File: src/rtl/id_reg_bank.sv
// Read-only ID word bank at BASE_ADDR with decode errors; IDREG_ACCESS_CNT_EN adds an access counter after the last ID.
// Latency: request to rsp_valid in 2 edges; one transaction in flight, req_ready low until the response handshake.
module id_reg_bank #(
  parameter int                        ADDR_W     = 32,
  parameter int                        DATA_W     = 32,
  parameter int                        NUM_IDS    = 3,
  parameter logic [ADDR_W-1:0]         BASE_ADDR  = 32'h0010_0000,
  parameter logic [NUM_IDS*DATA_W-1:0] ID_VALUES  = {32'd11266558, 32'd13199173, 32'd11685268},
  parameter bit                        SWAP_BYTES = 1'b1
) (
  input  logic              clk,
  input  logic              rst_n,
  input  logic              req_valid,
  output logic              req_ready,
  input  logic [ADDR_W-1:0] req_addr,
  output logic              rsp_valid,
  input  logic              rsp_ready,
  output logic [DATA_W-1:0] rsp_data,
  output logic              rsp_err
);

  localparam int              BYTES     = DATA_W / 8;
  localparam int              SH        = (BYTES > 1) ? $clog2(BYTES) : 0;
  localparam logic [ADDR_W:0] WIN_END   = (ADDR_W+1)'(NUM_IDS * BYTES);
  localparam logic [ADDR_W:0] LANE_MASK = (ADDR_W+1)'(BYTES - 1);

  typedef enum logic [1:0] {IDLE, LOOKUP, RESP} state_t;

  state_t            state, state_nxt;
  logic [ADDR_W-1:0] addr_q;
  logic [ADDR_W:0]   off, word_idx;
  logic              borrow, id_hit;
  logic [DATA_W-1:0] id_word, id_out, lk_data;
  logic              lk_err;

  // The extra top bit of off catches addresses below the base as a borrow.
  always_comb begin
    off      = {1'b0, addr_q} - {1'b0, BASE_ADDR};
    borrow   = off[ADDR_W];
    id_hit   = !borrow && (off < WIN_END) && ((off & LANE_MASK) == '0);
    word_idx = off >> SH;
    id_word  = '0;
    for (int i = 0; i < NUM_IDS; i++) begin
      if (word_idx == (ADDR_W+1)'(i)) id_word = ID_VALUES[i*DATA_W +: DATA_W];
    end
    id_out = id_word;
    if (SWAP_BYTES) begin
      for (int b = 0; b < BYTES; b++) id_out[b*8 +: 8] = id_word[(BYTES-1-b)*8 +: 8];
    end
  end

`ifdef IDREG_ACCESS_CNT_EN
  logic [DATA_W-1:0] acc_cnt;
  logic              cnt_hit, id_rd_q;

  assign cnt_hit = !borrow && (off == WIN_END);

  always_ff @(posedge clk or negedge rst_n) begin
    if (!rst_n) begin
      acc_cnt <= '0;
      id_rd_q <= 1'b0;
    end else begin
      if (state == LOOKUP) id_rd_q <= id_hit;
      if (rsp_valid && rsp_ready && id_rd_q && (acc_cnt != '1)) acc_cnt <= acc_cnt + 1'b1;
    end
  end
`endif

  always_comb begin
    lk_data = id_hit ? id_out : '0;
    lk_err  = !id_hit;
`ifdef IDREG_ACCESS_CNT_EN
    if (cnt_hit) begin
      lk_data = acc_cnt;
      lk_err  = 1'b0;
    end
`endif
  end

  always_comb begin
    state_nxt = state;
    case (state)
      IDLE:    if (req_valid) state_nxt = LOOKUP;
      LOOKUP:  state_nxt = RESP;
      RESP:    if (rsp_ready) state_nxt = IDLE;
      default: state_nxt = IDLE;
    endcase
  end

  assign req_ready = rst_n && (state == IDLE);
  assign rsp_valid = (state == RESP);

  always_ff @(posedge clk or negedge rst_n) begin
    if (!rst_n) begin
      state    <= IDLE;
      addr_q   <= '0;
      rsp_data <= '0;
      rsp_err  <= 1'b0;
    end else begin
      state <= state_nxt;
      if (req_valid && req_ready) addr_q <= req_addr;
      if (state == LOOKUP) begin
        rsp_data <= lk_data;
        rsp_err  <= lk_err;
      end
    end
  end

endmodule

File: config.mk
export PLATFORM = ihp-sg13g2
export DESIGN_NAME = id_reg_bank
export DESIGN_NICKNAME = d
export VERILOG_FILES = /design/src/rtl/id_reg_bank.sv
export SDC_FILE = /design/constraint.sdc
export NUM_CORES = 1
export LEC_CHECK = 0
export BUFFER_PORTS_ARGS = -buffer_cell sg13g2_buf_2
export CORE_AREA = 25 25 113 116
export CTS_CLUSTER_DIAMETER = 100
export DETAILED_ROUTE_END_ITERATION = 10
export DIE_AREA = 0 0 138 141
export PLACE_DENSITY_LB_ADDON = 0.2
export SLEW_MARGIN = 20
export SYNTH_ARGS = -nofsm -noshare
export SYNTH_HDL_FRONTEND = slang
export SYNTH_SLANG_ARGS = --single-unit
File: constraint.sdc
create_clock -name clk -period 0.9 [get_ports clk]
set_clock_uncertainty 0.05 [all_clocks]
set_input_delay 0.09 -clock clk [delete_from_list [all_inputs] [get_ports clk]]
set_output_delay 0.09 -clock clk [all_outputs]
set_load 0.005 [all_outputs]
==> run metrics, run 1 <==
final net count 323; row count 23; number of DRC markers in iteration 0 52; ys flop type dfrbpq_1; share of layout cells above drive strength 1 roughly a third; cell area after synthesis ~0.0033 mm^2; status finished with violations; Cells after Synth 146; max-fanout violation count 0; n_taps 0; Total Routing Usage GR 5.09%; Synthesis Warnings 1; crit end category flop; CP Cell Sequence nor4_2 -> and4_2 -> nand4_1 -> o21ai_1; I/O Buffers 60; Starting Density a little over two fifths; initial antenna violation count 0; H-tree levels 3; Cells after DPL approximately 240; largest cells by area after synthesis dfrbpq_1 (62%), mux2_1 (17%), buf_1 (5.4%); core area ~0.0076 mm^2; vias per inst 4.87; max_cap viols 0; total number of vias ~1.4k; largest net degree at the start of global routing 9; WHS roughly 17 ps; failing checks setup timing; Clock Latency Late Sink roughly 230 ps; slew margin rel. between 90% and 100%; Buf+Inv Stages, Crit Path 0; Synth-to-Final Area Change 52.3%; Pwr Total slightly above 6 mW; worst-margin pin slew about 220 ps; Die Wd about 140 um; Die Y around 140 um; VDD IR max ~13000 uV; FF-to-FF setup slack -160 ps; CP Data Required Time 940 ps; crit path kind reg2reg; Synth cell types 20; WL/cell about 25 um; dpl cell area 0.00415 mm^2; P per Cell Area 1230 mW/mm^2; top cell type's share of synthesized area 61.7%; #FFs+latches synth 42; Avg Cell Area, Syn 22.8 um^2; Final Max Slew Viols 0; period utilisation layout 117%; Layout Utilization between 60% and 70%; Crit path max-delay family simple AND/OR/NAND/NOR gates; number of diodes 0; worst slack, placed -199 ps; sequential area share after synthesis 61.7%; slowest stage delay, CP between 200 and 250 ps; hold_sp req_addr[2]; most frequent cells in the layout buf_2 (60), buf_1 (48), dfrbpq_1 (33), dlygate4sd3_1 (33), mux2_1 (32); critical path's slowest cell and4_2; crit path DAT 1100 ps; P_leak 205 nW; setup TNS -1550 ps; Total Wirelength 7230 um; TritonRoute pass-1 iters 4; fmax between 900 and 1000 MHz; commonest non-fill, non-tap cell in the layout buf_2; Final Hold Fails 0; Final Instance Count excl. Fillers 291; R2R Path Start addr_q[6]$_DFFE_PN0P_; fin area 0.00508 mm^2; RSZ-0062 raised after global routing true; Final WS setup -157 ps; die footprint a little under 0.02 mm^2; clock slew at reported path FFs 40 ps; startpoint types flop; first-pass GRT wire length about 11000 um; clock sink total 42; total CTS buffers 9; CTS tree done; Clock Path Buffers 2; Fillers around 350; number of global-route vias before repair 1543; Final setup viols 38; Final min period 1060 ps; clock root buffer buf_4; post-DP HPWL between 5000 and 6000 um; Worst Setup SP addr_q[6]$_DFFE_PN0P_; Residual DRC 0; GP Congestion 0.543; total grt overflow 0; CP max FO 3; Ports 71; number of routed nets with antenna violations 0; HP Class in2reg; Yosys top cell by area dfrbpq_1
==> cells by family after synthesis <==
| kind of cell | Yosys count | share of synthesized area, % |
|---|---|---|
| flip-flops | 42 | 61.7 |
| AND/OR/NAND/NOR | 34 | 11.1 |
| multiplexers | 32 | 17.4 |
| buffers and inverters | 31 | 7.78 |
| AO/OA/AOI/OAI | 5 | 1.36 |
| XOR/XNOR | 1 | 0.435 |
| other | 1 | 0.218 |
==> cell usage after synthesis (all sizes together), types with 2 or more instances <==
master  count
nor2        2
nor4        6
and2        3
mux2       32
and4        2
nand2b      3
nor2b       2
buf        29
o21ai       5
inv         2
nand4       2
dfrbpq     42
nand2      13
==> flip-flops by register name, indices dropped and copies added, names as in the netlist <==
register / flops
state: 2
rsp_err: 1
addr_q: 32
rsp_data: 7
==> worst paths after layout <==
check | end | cells past startpoint
worst max register to register | rsp_data[12]$_DFFE_PN0P_ | 4
max in group asynchronous | addr_q[4]$_DFFE_PN0P_ | 3
worst min-delay path | addr_q[2]$_DFFE_PN0P_ | 2
min in group asynchronous | addr_q[8]$_DFFE_PN0P_ | 2
worst max-delay path | rsp_data[12]$_DFFE_PN0P_ | 4
worst min register to register | rsp_data[18]$_DFFE_PN0P_ | 2
==> routing by layer <==
layer	GRT usage, %	routed length, um	up-vias
Metal2	12.9	4060	622
Metal5	0	0	-
Metal4	0	19	0
Metal1	-	-	789
Metal3	8.06	3160	6
==> power by group <==
| part | switching [mW] | internal [mW] | total [mW] |
|---|---|---|---|
| clock | 0.416 | 0.387 | 0.803 |
| combinational | 0.491 | 1.06 | 1.55 |
| sequential | 0.307 | 3.57 | 3.87 |
==> timing repair <==
item / 4_1_cts / 5_1_grt
gates cloned: 0 / 0
endpoints found under the setup margin: 37 / 42
hold endpoints to repair: 20 / 13
hold buffers: 20 / 13
resized for setup: 15 / 9
setup buffers: 2 / 3
pin swaps: 10 / 5
==> area by class of cell <==
type | count | area (um^2) | area share (%)
Clock inverter | 6 | 32.7 | 0.643
Multi-Input combinational cell | 72 | 1040 | 20.4
Timing Repair Buffer | 150 | 1720 | 33.9
Sequential cell | 42 | 2070 | 40.8
Tie cell | 10 | 72.6 | 1.43
Clock buffer | 9 | 131 | 2.57
Inverter | 2 | 10.9 | 0.214
Power figures use the tool's default switching activity.
==> inputs of run 2 (changes only) <==
--- a/config.mk
+++ b/config.mk
@@ -7,6 +7,7 @@
 export LEC_CHECK = 0
 export BUFFER_PORTS_ARGS = -buffer_cell sg13g2_buf_2
 export CORE_AREA = 25 25 113 116
+export CTS_BUF_LIST = sg13g2_buf_16
 export CTS_CLUSTER_DIAMETER = 100
 export DETAILED_ROUTE_END_ITERATION = 10
 export DIE_AREA = 0 0 138 141
==> run metrics, run 2 (same netlist as run 1, synthesis figures left out) <==
max-fanout violation count 0 (unchanged); Largest regs addr_q (32), rsp_data (7), state (2) (unchanged); crit path DAT 1020 ps (was 1100 ps); hold path depth 2 (unchanged); share of layout cells above drive strength 1 37.1% (was 34.0%); Clock Latency Late Sink 160 ps (was 230 ps); number of routed nets with antenna violations 0 (unchanged); Total Wirelength 6780 um (was 7230 um); Residual DRC 0 (unchanged); worst-margin pin slew 221 ps (was 220 ps); Final Max Slew Viols 0 (unchanged); Final setup viols 38 (unchanged); status finished with violations (unchanged); clock sink total 42 (unchanged); fmax 958 MHz (was 946 MHz); H-tree levels 3 (unchanged); reg2reg end rsp_data[24]$_DFFE_PN0P_ (was rsp_data[12]$_DFFE_PN0P_); number of global-route vias before repair 1489 (was 1543); dpl cell area 0.00415 mm^2 (unchanged); number of diodes 0 (unchanged); Fillers 372 (was 347); initial antenna violation count 0 (unchanged); CTS tree done (unchanged); clock slew at reported path FFs 20 ps (was 40 ps); routed length on Metal2 3630 um (was 4060 um); Ports 71 (unchanged); worst slack, placed -199 ps (unchanged); Synth-to-Final Area Change 44.4% (was 52.3%); WL/cell 26.2 um (was 24.8 um); FF-to-FF setup slack -140 ps (was -160 ps); crit end category flop (unchanged); WHS 48.5 ps (was 17.4 ps); Detail Route Metal3 WL 3120 um (was 3160 um); total grt overflow 0 (unchanged); R2R Path Start addr_q[19]$_DFFE_PN0P_ (was addr_q[6]$_DFFE_PN0P_); startpoint types flop (unchanged); vias per inst 4.97 (was 4.87); VDD IR max 11100 uV (was 13300 uV); Metal4 WL post-DR 24 um (was 19 um); CP max FO 3 (unchanged); Worst Setup SP addr_q[19]$_DFFE_PN0P_ (was addr_q[6]$_DFFE_PN0P_); Starting Density 43.9% (unchanged); Reg with most FFs addr_q (unchanged); final net count 291 (was 323); area of the multi-input gates 0.00103 mm^2 (was 0.00104 mm^2); n_taps 0 (unchanged); core area 0.00760 mm^2 (unchanged); Final Hold Fails 0 (unchanged); cts hold-fix bufs 0 (was 20); clock root buffer buf_16 (was buf_4); setup TNS -1310 ps (was -1550 ps); most frequent cells in the layout buf_2 (60), buf_1 (49), dfrbpq_1 (34) (was buf_2 (60), buf_1 (48), dfrbpq_1 (33), dlygate4sd3_1 (33), mux2_1 (32)); R2R cell count 4 (unchanged); first-pass GRT wire length 10400 um (was 10700 um); CP Data Required Time 880 ps (was 940 ps); number of flip-flops in the largest register 32 (unchanged); row count 23 (unchanged); P_leak 216 nW (was 205 nW); die footprint 0.0195 mm^2 (unchanged); Reg area 0.00207 mm^2 (about the same); HP Class in2reg (unchanged); number of DRC markers in iteration 0 50 (was 52); Die Y 141 um (unchanged); RSZ-0062 raised after global routing true (unchanged); Total Routing Usage GR 4.93% (was 5.09%); I/O Buffers 60 (unchanged); Die Wd 138 um (unchanged); crit path kind reg2reg (unchanged); hold_sp req_valid (was req_addr[2]); Pwr Total 7.37 mW (was 6.23 mW); failing checks setup timing (unchanged); Final min period 1040 ps (was 1060 ps); slew margin rel. 91.2% (about the same); GP Congestion 0.543 (unchanged); post-DP HPWL 5590 um (unchanged); commonest non-fill, non-tap cell in the layout buf_2 (unchanged); max_cap viols 0 (unchanged); P per Cell Area 1530 mW/mm^2 (was 1230 mW/mm^2); total number of vias 1286 (was 1417); Worst Hold Endpoint state[0]$_DFFE_PN0P_ (was addr_q[2]$_DFFE_PN0P_); fin area 0.00482 mm^2 (was 0.00508 mm^2); total CTS buffers 9 (unchanged); period utilisation layout 116% (was 117%); TritonRoute pass-1 iters 4 (unchanged); Clock Path Buffers 2 (unchanged); largest net degree at the start of global routing 9 (unchanged); Final WS setup -144 ps (was -157 ps)
==> run 2: cell types whose count changed in the layout (fill, tap and decap cells not counted) <==
cell and delta:
dlygate4sd3_1 -33, buf_16 +9, buf_4 -9, buf_1 +1, dfrbpq_1 +1, dfrbpq_2 -1, nand2_1 +1, nand2_2 -1
nor2b_1 +1, nor2b_2 -1
==> run 2: critical path, cell delays in order, from the launching register on <==
cell and delay (ps):
dfrbpq_2 180, nor4_2 150, and4_2 220, nand4_1 180
o21ai_1 130
==> run 2: per-layer routing <==
metal / vias up / global-route usage, % / share of wire, %
Metal1: 723 / - / -
Metal2: 557 / 12.1 / 54
Metal3: 6 / 8.13 / 46
Metal4: 0 / 0 / 0.35
Metal5: - / 0 / 0
==> run 2: layout make-up <==
class | count | area share, %
flip-flops and latches | 42 | 43.0
tie cells | 10 | 1.51
clock inverters | 6 | 0.678
multi-input cells | 72 | 21.4
repair buffers | 118 | 24.7
clock buffers | 9 | 8.48
inverters | 2 | 0.226
==> run 2: what timing repair did <==
action | 4_1_cts | 5_1_grt
resized for setup | 15 | 7
setup buffers | 2 | 4
pin swaps | 8 | 6
setup endpoints to repair | 36 | 38
==> run 2: how the worst max path moves through the flow <==
| stage | to | slack (ps) | depth (start not counted) |
|---|---|---|---|
| after global routing | rsp_data[28]$_DFFE_PN0P_ | -210 | 5 |
| after floorplan | rsp_data[29]$_DFFE_PN0P_ | -80 | 4 |
| after global placement | rsp_data[29]$_DFFE_PN0P_ | -190 | 5 |
| after detailed placement | rsp_data[28]$_DFFE_PN0P_ | -200 | 5 |
| final | rsp_data[24]$_DFFE_PN0P_ | -140 | 4 |
| after CTS | rsp_data[28]$_DFFE_PN0P_ | -140 | 5 |
==> run 2: stage by stage <==
stage,std cells,utilization (%)
floorplan,155,-
finish,259,63.4
CTS,255,62.7
global placement,238,54.6
global route,259,63.4
detailed placement,238,54.6
==> run 2: power breakdown <==
part / switching, mW / internal, mW
logic: 0.471 / 0.978
clock network: 0.582 / 1.47
registers: 0.294 / 3.58
total: 1.35 / 6.02
==> inputs of run 3 (changes only) <==
--- a/config.mk
+++ b/config.mk
@@ -5,12 +5,15 @@
 export SDC_FILE = /design/constraint.sdc
 export NUM_CORES = 1
 export LEC_CHECK = 0
+export ABC_AREA = 1
 export BUFFER_PORTS_ARGS = -buffer_cell sg13g2_buf_2
-export CORE_AREA = 25 25 113 116
+export CELL_PAD_IN_SITES_DETAIL_PLACEMENT = 1
+export CELL_PAD_IN_SITES_GLOBAL_PLACEMENT = 2
+export CORE_AREA = 25 25 135 138
 export CTS_BUF_LIST = sg13g2_buf_16
 export CTS_CLUSTER_DIAMETER = 100
 export DETAILED_ROUTE_END_ITERATION = 10
-export DIE_AREA = 0 0 138 141
+export DIE_AREA = 0 0 160 163
 export PLACE_DENSITY_LB_ADDON = 0.2
 export SLEW_MARGIN = 20
 export SYNTH_ARGS = -nofsm -noshare
==> run metrics, run 3 <==
status finished with violations (unchanged); failing checks setup timing (unchanged); vias per inst 4.78 (was 4.97); Final Hold Fails 0 (unchanged); CP Data Required Time 880 ps (about the same); Total Routing Usage GR 4.09% (was 4.93%); max_cap viols 0 (unchanged); fin area 0.00505 mm^2 (was 0.00482 mm^2); HP Class in2reg (unchanged); startpoint types flop (unchanged); core area 0.0120 mm^2 (was 0.00760 mm^2); Die Wd 160 um (was 138 um); total CTS buffers 9 (unchanged); final net count 334 (was 291); Final WS setup -49.5 ps (was -144 ps); period utilisation layout 106% (was 116%); VDD IR max 12400 uV (was 11100 uV); row count 29 (was 23); WL/cell 25.2 um (was 26.2 um); #FFs+latches synth 42 (unchanged); Yosys top cell by area dfrbpq_1 (unchanged); WHS 30.3 ps (was 48.5 ps); P_leak 448 nW (was 216 nW); most frequent cell after synthesis dfrbpq_1 (unchanged); routing usage on Metal3 6.98% (was 8.13%); main combinational cell family by area after synthesis simple AND/OR/NAND/NOR gates (was multiplexers); clock slew at reported path FFs 20 ps (about the same); largest net degree at the start of global routing 9 (unchanged); Die Y 163 um (was 141 um); dpl cell area 0.00443 mm^2 (was 0.00415 mm^2); Pwr Total 7.51 mW (was 7.37 mW); crit path DAT 930 ps (was 1020 ps); clock sink total 42 (unchanged); clock root buffer buf_16 (unchanged); Metal4 usage 0% (unchanged); CP max FO 8 (was 3); ys flop type dfrbpq_1 (unchanged); Largest regs addr_q (32), rsp_data (7), state (2) (unchanged); sequential area share after synthesis 58.6% (was 61.7%); Cells after Synth 186 (was 146); Final min period 950 ps (was 1040 ps); fmax 1050 MHz (was 958 MHz); cts hold-fix bufs 0 (unchanged); Starting Density 29.3% (was 43.9%); die footprint 0.0261 mm^2 (was 0.0195 mm^2); cell area after synthesis 0.00351 mm^2 (was 0.00333 mm^2); GP Congestion 0.562 (was 0.543); total number of vias 1445 (was 1286); initial antenna violation count 0 (unchanged); Final Max Slew Viols 0 (unchanged); CTS tree done (unchanged); max-fanout violation count 0 (unchanged); number of diodes 0 (unchanged); P per Cell Area 1490 mW/mm^2 (was 1530 mW/mm^2); Compound-Gate Fraction of Synth Area 3.36% (was 1.36%); post-DP HPWL 6270 um (was 5590 um); commonest non-fill, non-tap cell in the layout buf_2 (unchanged); worst-margin pin slew 244 ps (was 221 ps); area share of xor/xnor cells in the synthesized design 0.413% (was 0.435%); Residual DRC 0 (unchanged); Fillers 818 (was 372); GR peak layer Metal2 (unchanged); simple-gate share of the synthesized area 14.2% (was 11.1%); Clock Latency Late Sink 160 ps (about the same); RSZ-0062 raised after global routing true (unchanged); H-tree levels 3 (unchanged); worst slack, placed -101 ps (was -199 ps); number of DRC markers in iteration 0 41 (was 50); number of routed nets with antenna violations 0 (unchanged); Clock Path Buffers 2 (unchanged); number of flip-flops in the largest register 32 (unchanged); TritonRoute pass-1 iters 4 (unchanged); total grt overflow 0 (unchanged); I/O Buffers 60 (unchanged); Final setup viols 36 (was 38); Synth cell types 23 (was 20); n_taps 0 (unchanged); top cell type's share of synthesized area 58.6% (was 61.7%); Commonest cells post-synth dfrbpq_1 (42), mux2_1 (27), buf_1 (25) (was dfrbpq_1 (42), mux2_1 (32), buf_1 (25)); Reg with most FFs addr_q (unchanged); Ports 71 (unchanged); most frequent cells in the layout buf_2 (67), buf_1 (45), dfrbpq_1 (37) (was buf_2 (60), buf_1 (49), dfrbpq_1 (34)); grt Metal2 use 9.69% (was 12.1%); share of layout cells above drive strength 1 42.1% (was 37.1%); Synthesis Warnings 1 (unchanged); largest cells by area after synthesis dfrbpq_1 (59%), mux2_1 (14%), buf_1 (5.2%) (was dfrbpq_1 (62%), mux2_1 (17%), buf_1 (5.4%)); number of global-route vias before repair 1729 (was 1489); Total Wirelength 7610 um (was 6780 um); crit path kind reg2reg (unchanged); Avg Cell Area, Syn 18.9 um^2 (was 22.8 um^2); slew margin rel. 90.3% (was 91.2%); Layout Utilization 42.1% (was 63.4%); crit end category flop (unchanged); post-synthesis mux area share 14.0% (was 17.4%); first-pass GRT wire length 11500 um (was 10400 um); Synth-to-Final Area Change 43.9% (was 44.4%)
run 3: changes by cell type after synthesis, moves of 6 or more:
cell and delta:
nor2_1 +18, nand2_1 +9, inv_1 +8, a21oi_1 +6
run 3: kinds of logic after synthesis:
logic type / count (synthesis)
flip-flops: 42
buffers and inverters: 41
AO/OA/AOI/OAI: 13
AND/OR/NAND/NOR: 61
multiplexers: 27
XOR/XNOR: 1
other: 1
run 3: area by class of cell:
class,instances,area [um^2],share of cell area (%)
Tie cell,10,72.6,1.44
Inverter,12,79.8,1.58
Sequential cell,42,2070,40.9
Clock buffer,9,408,8.08
Multi-Input combinational cell,102,1220,24.2
Clock inverter,6,32.7,0.646
Timing Repair Buffer,121,1170,23.2
run 3: power by group:
group	internal, mW	switching (mW)	total [mW]
clock network	1.47	0.622	2.09
logic	0.984	0.618	1.60
registers	3.54	0.270	3.81
run 3: metrics by stage:
| step | setup TNS (ps) | cells |
|---|---|---|
| after CTS | -1650 | 301 |
| after global routing | -3620 | 302 |
| after global placement | -1820 | 285 |
| after detailed placement | -2520 | 285 |
| after floorplan | -155 | 195 |
| final | -1040 | 302 |
run 3: path summary, 6_finish.rpt:
| check | start | endpoint | depth (start not counted) | slack (ps) |
|---|---|---|---|---|
| max in group asynchronous | rst_n | rsp_data[12]$_DFFE_PN0P_ | 4 | 210 |
| min in group asynchronous | rst_n | addr_q[0]$_DFFE_PN0P_ | 2 | 200 |
| setup / recovery | addr_q[20]$_DFFE_PN0P_ | rsp_data[18]$_DFFE_PN0P_ | 9 | -50 |
| hold reg to reg | rsp_err$_DFFE_PN0P_ | rsp_err$_DFFE_PN0P_ | 2 | 240 |
| setup reg to reg | addr_q[20]$_DFFE_PN0P_ | rsp_data[18]$_DFFE_PN0P_ | 9 | -50 |
| hold / removal | rsp_ready | state[1]$_DFFE_PN0P_ | 2 | 30 |
run 3: what timing repair did:
item                       4_1_cts  5_1_grt
setup endpoints to repair       39       40
pin swaps                        6        8
setup buffers                    1        1
gates resized for setup         17       20
run 3: worst max-delay path, stage by stage, from the launching register on:
cell	delay, ps
dfrbpq_2	200
inv_4	30
nor2_2	50
nand2_2	50
nor2_2	60
nand2_2	60
nor3_2	120
buf_8	110
nand2_2	50
o21ai_1	40
run 3: per-layer routing:
| layer | part of all wire [%] | wire length [um] |
|---|---|---|
| Metal3 | 48 | 3670 |
| Metal5 | 0 | 0 |
| Metal4 | 0 | 0 |
| Metal2 | 52 | 3930 |
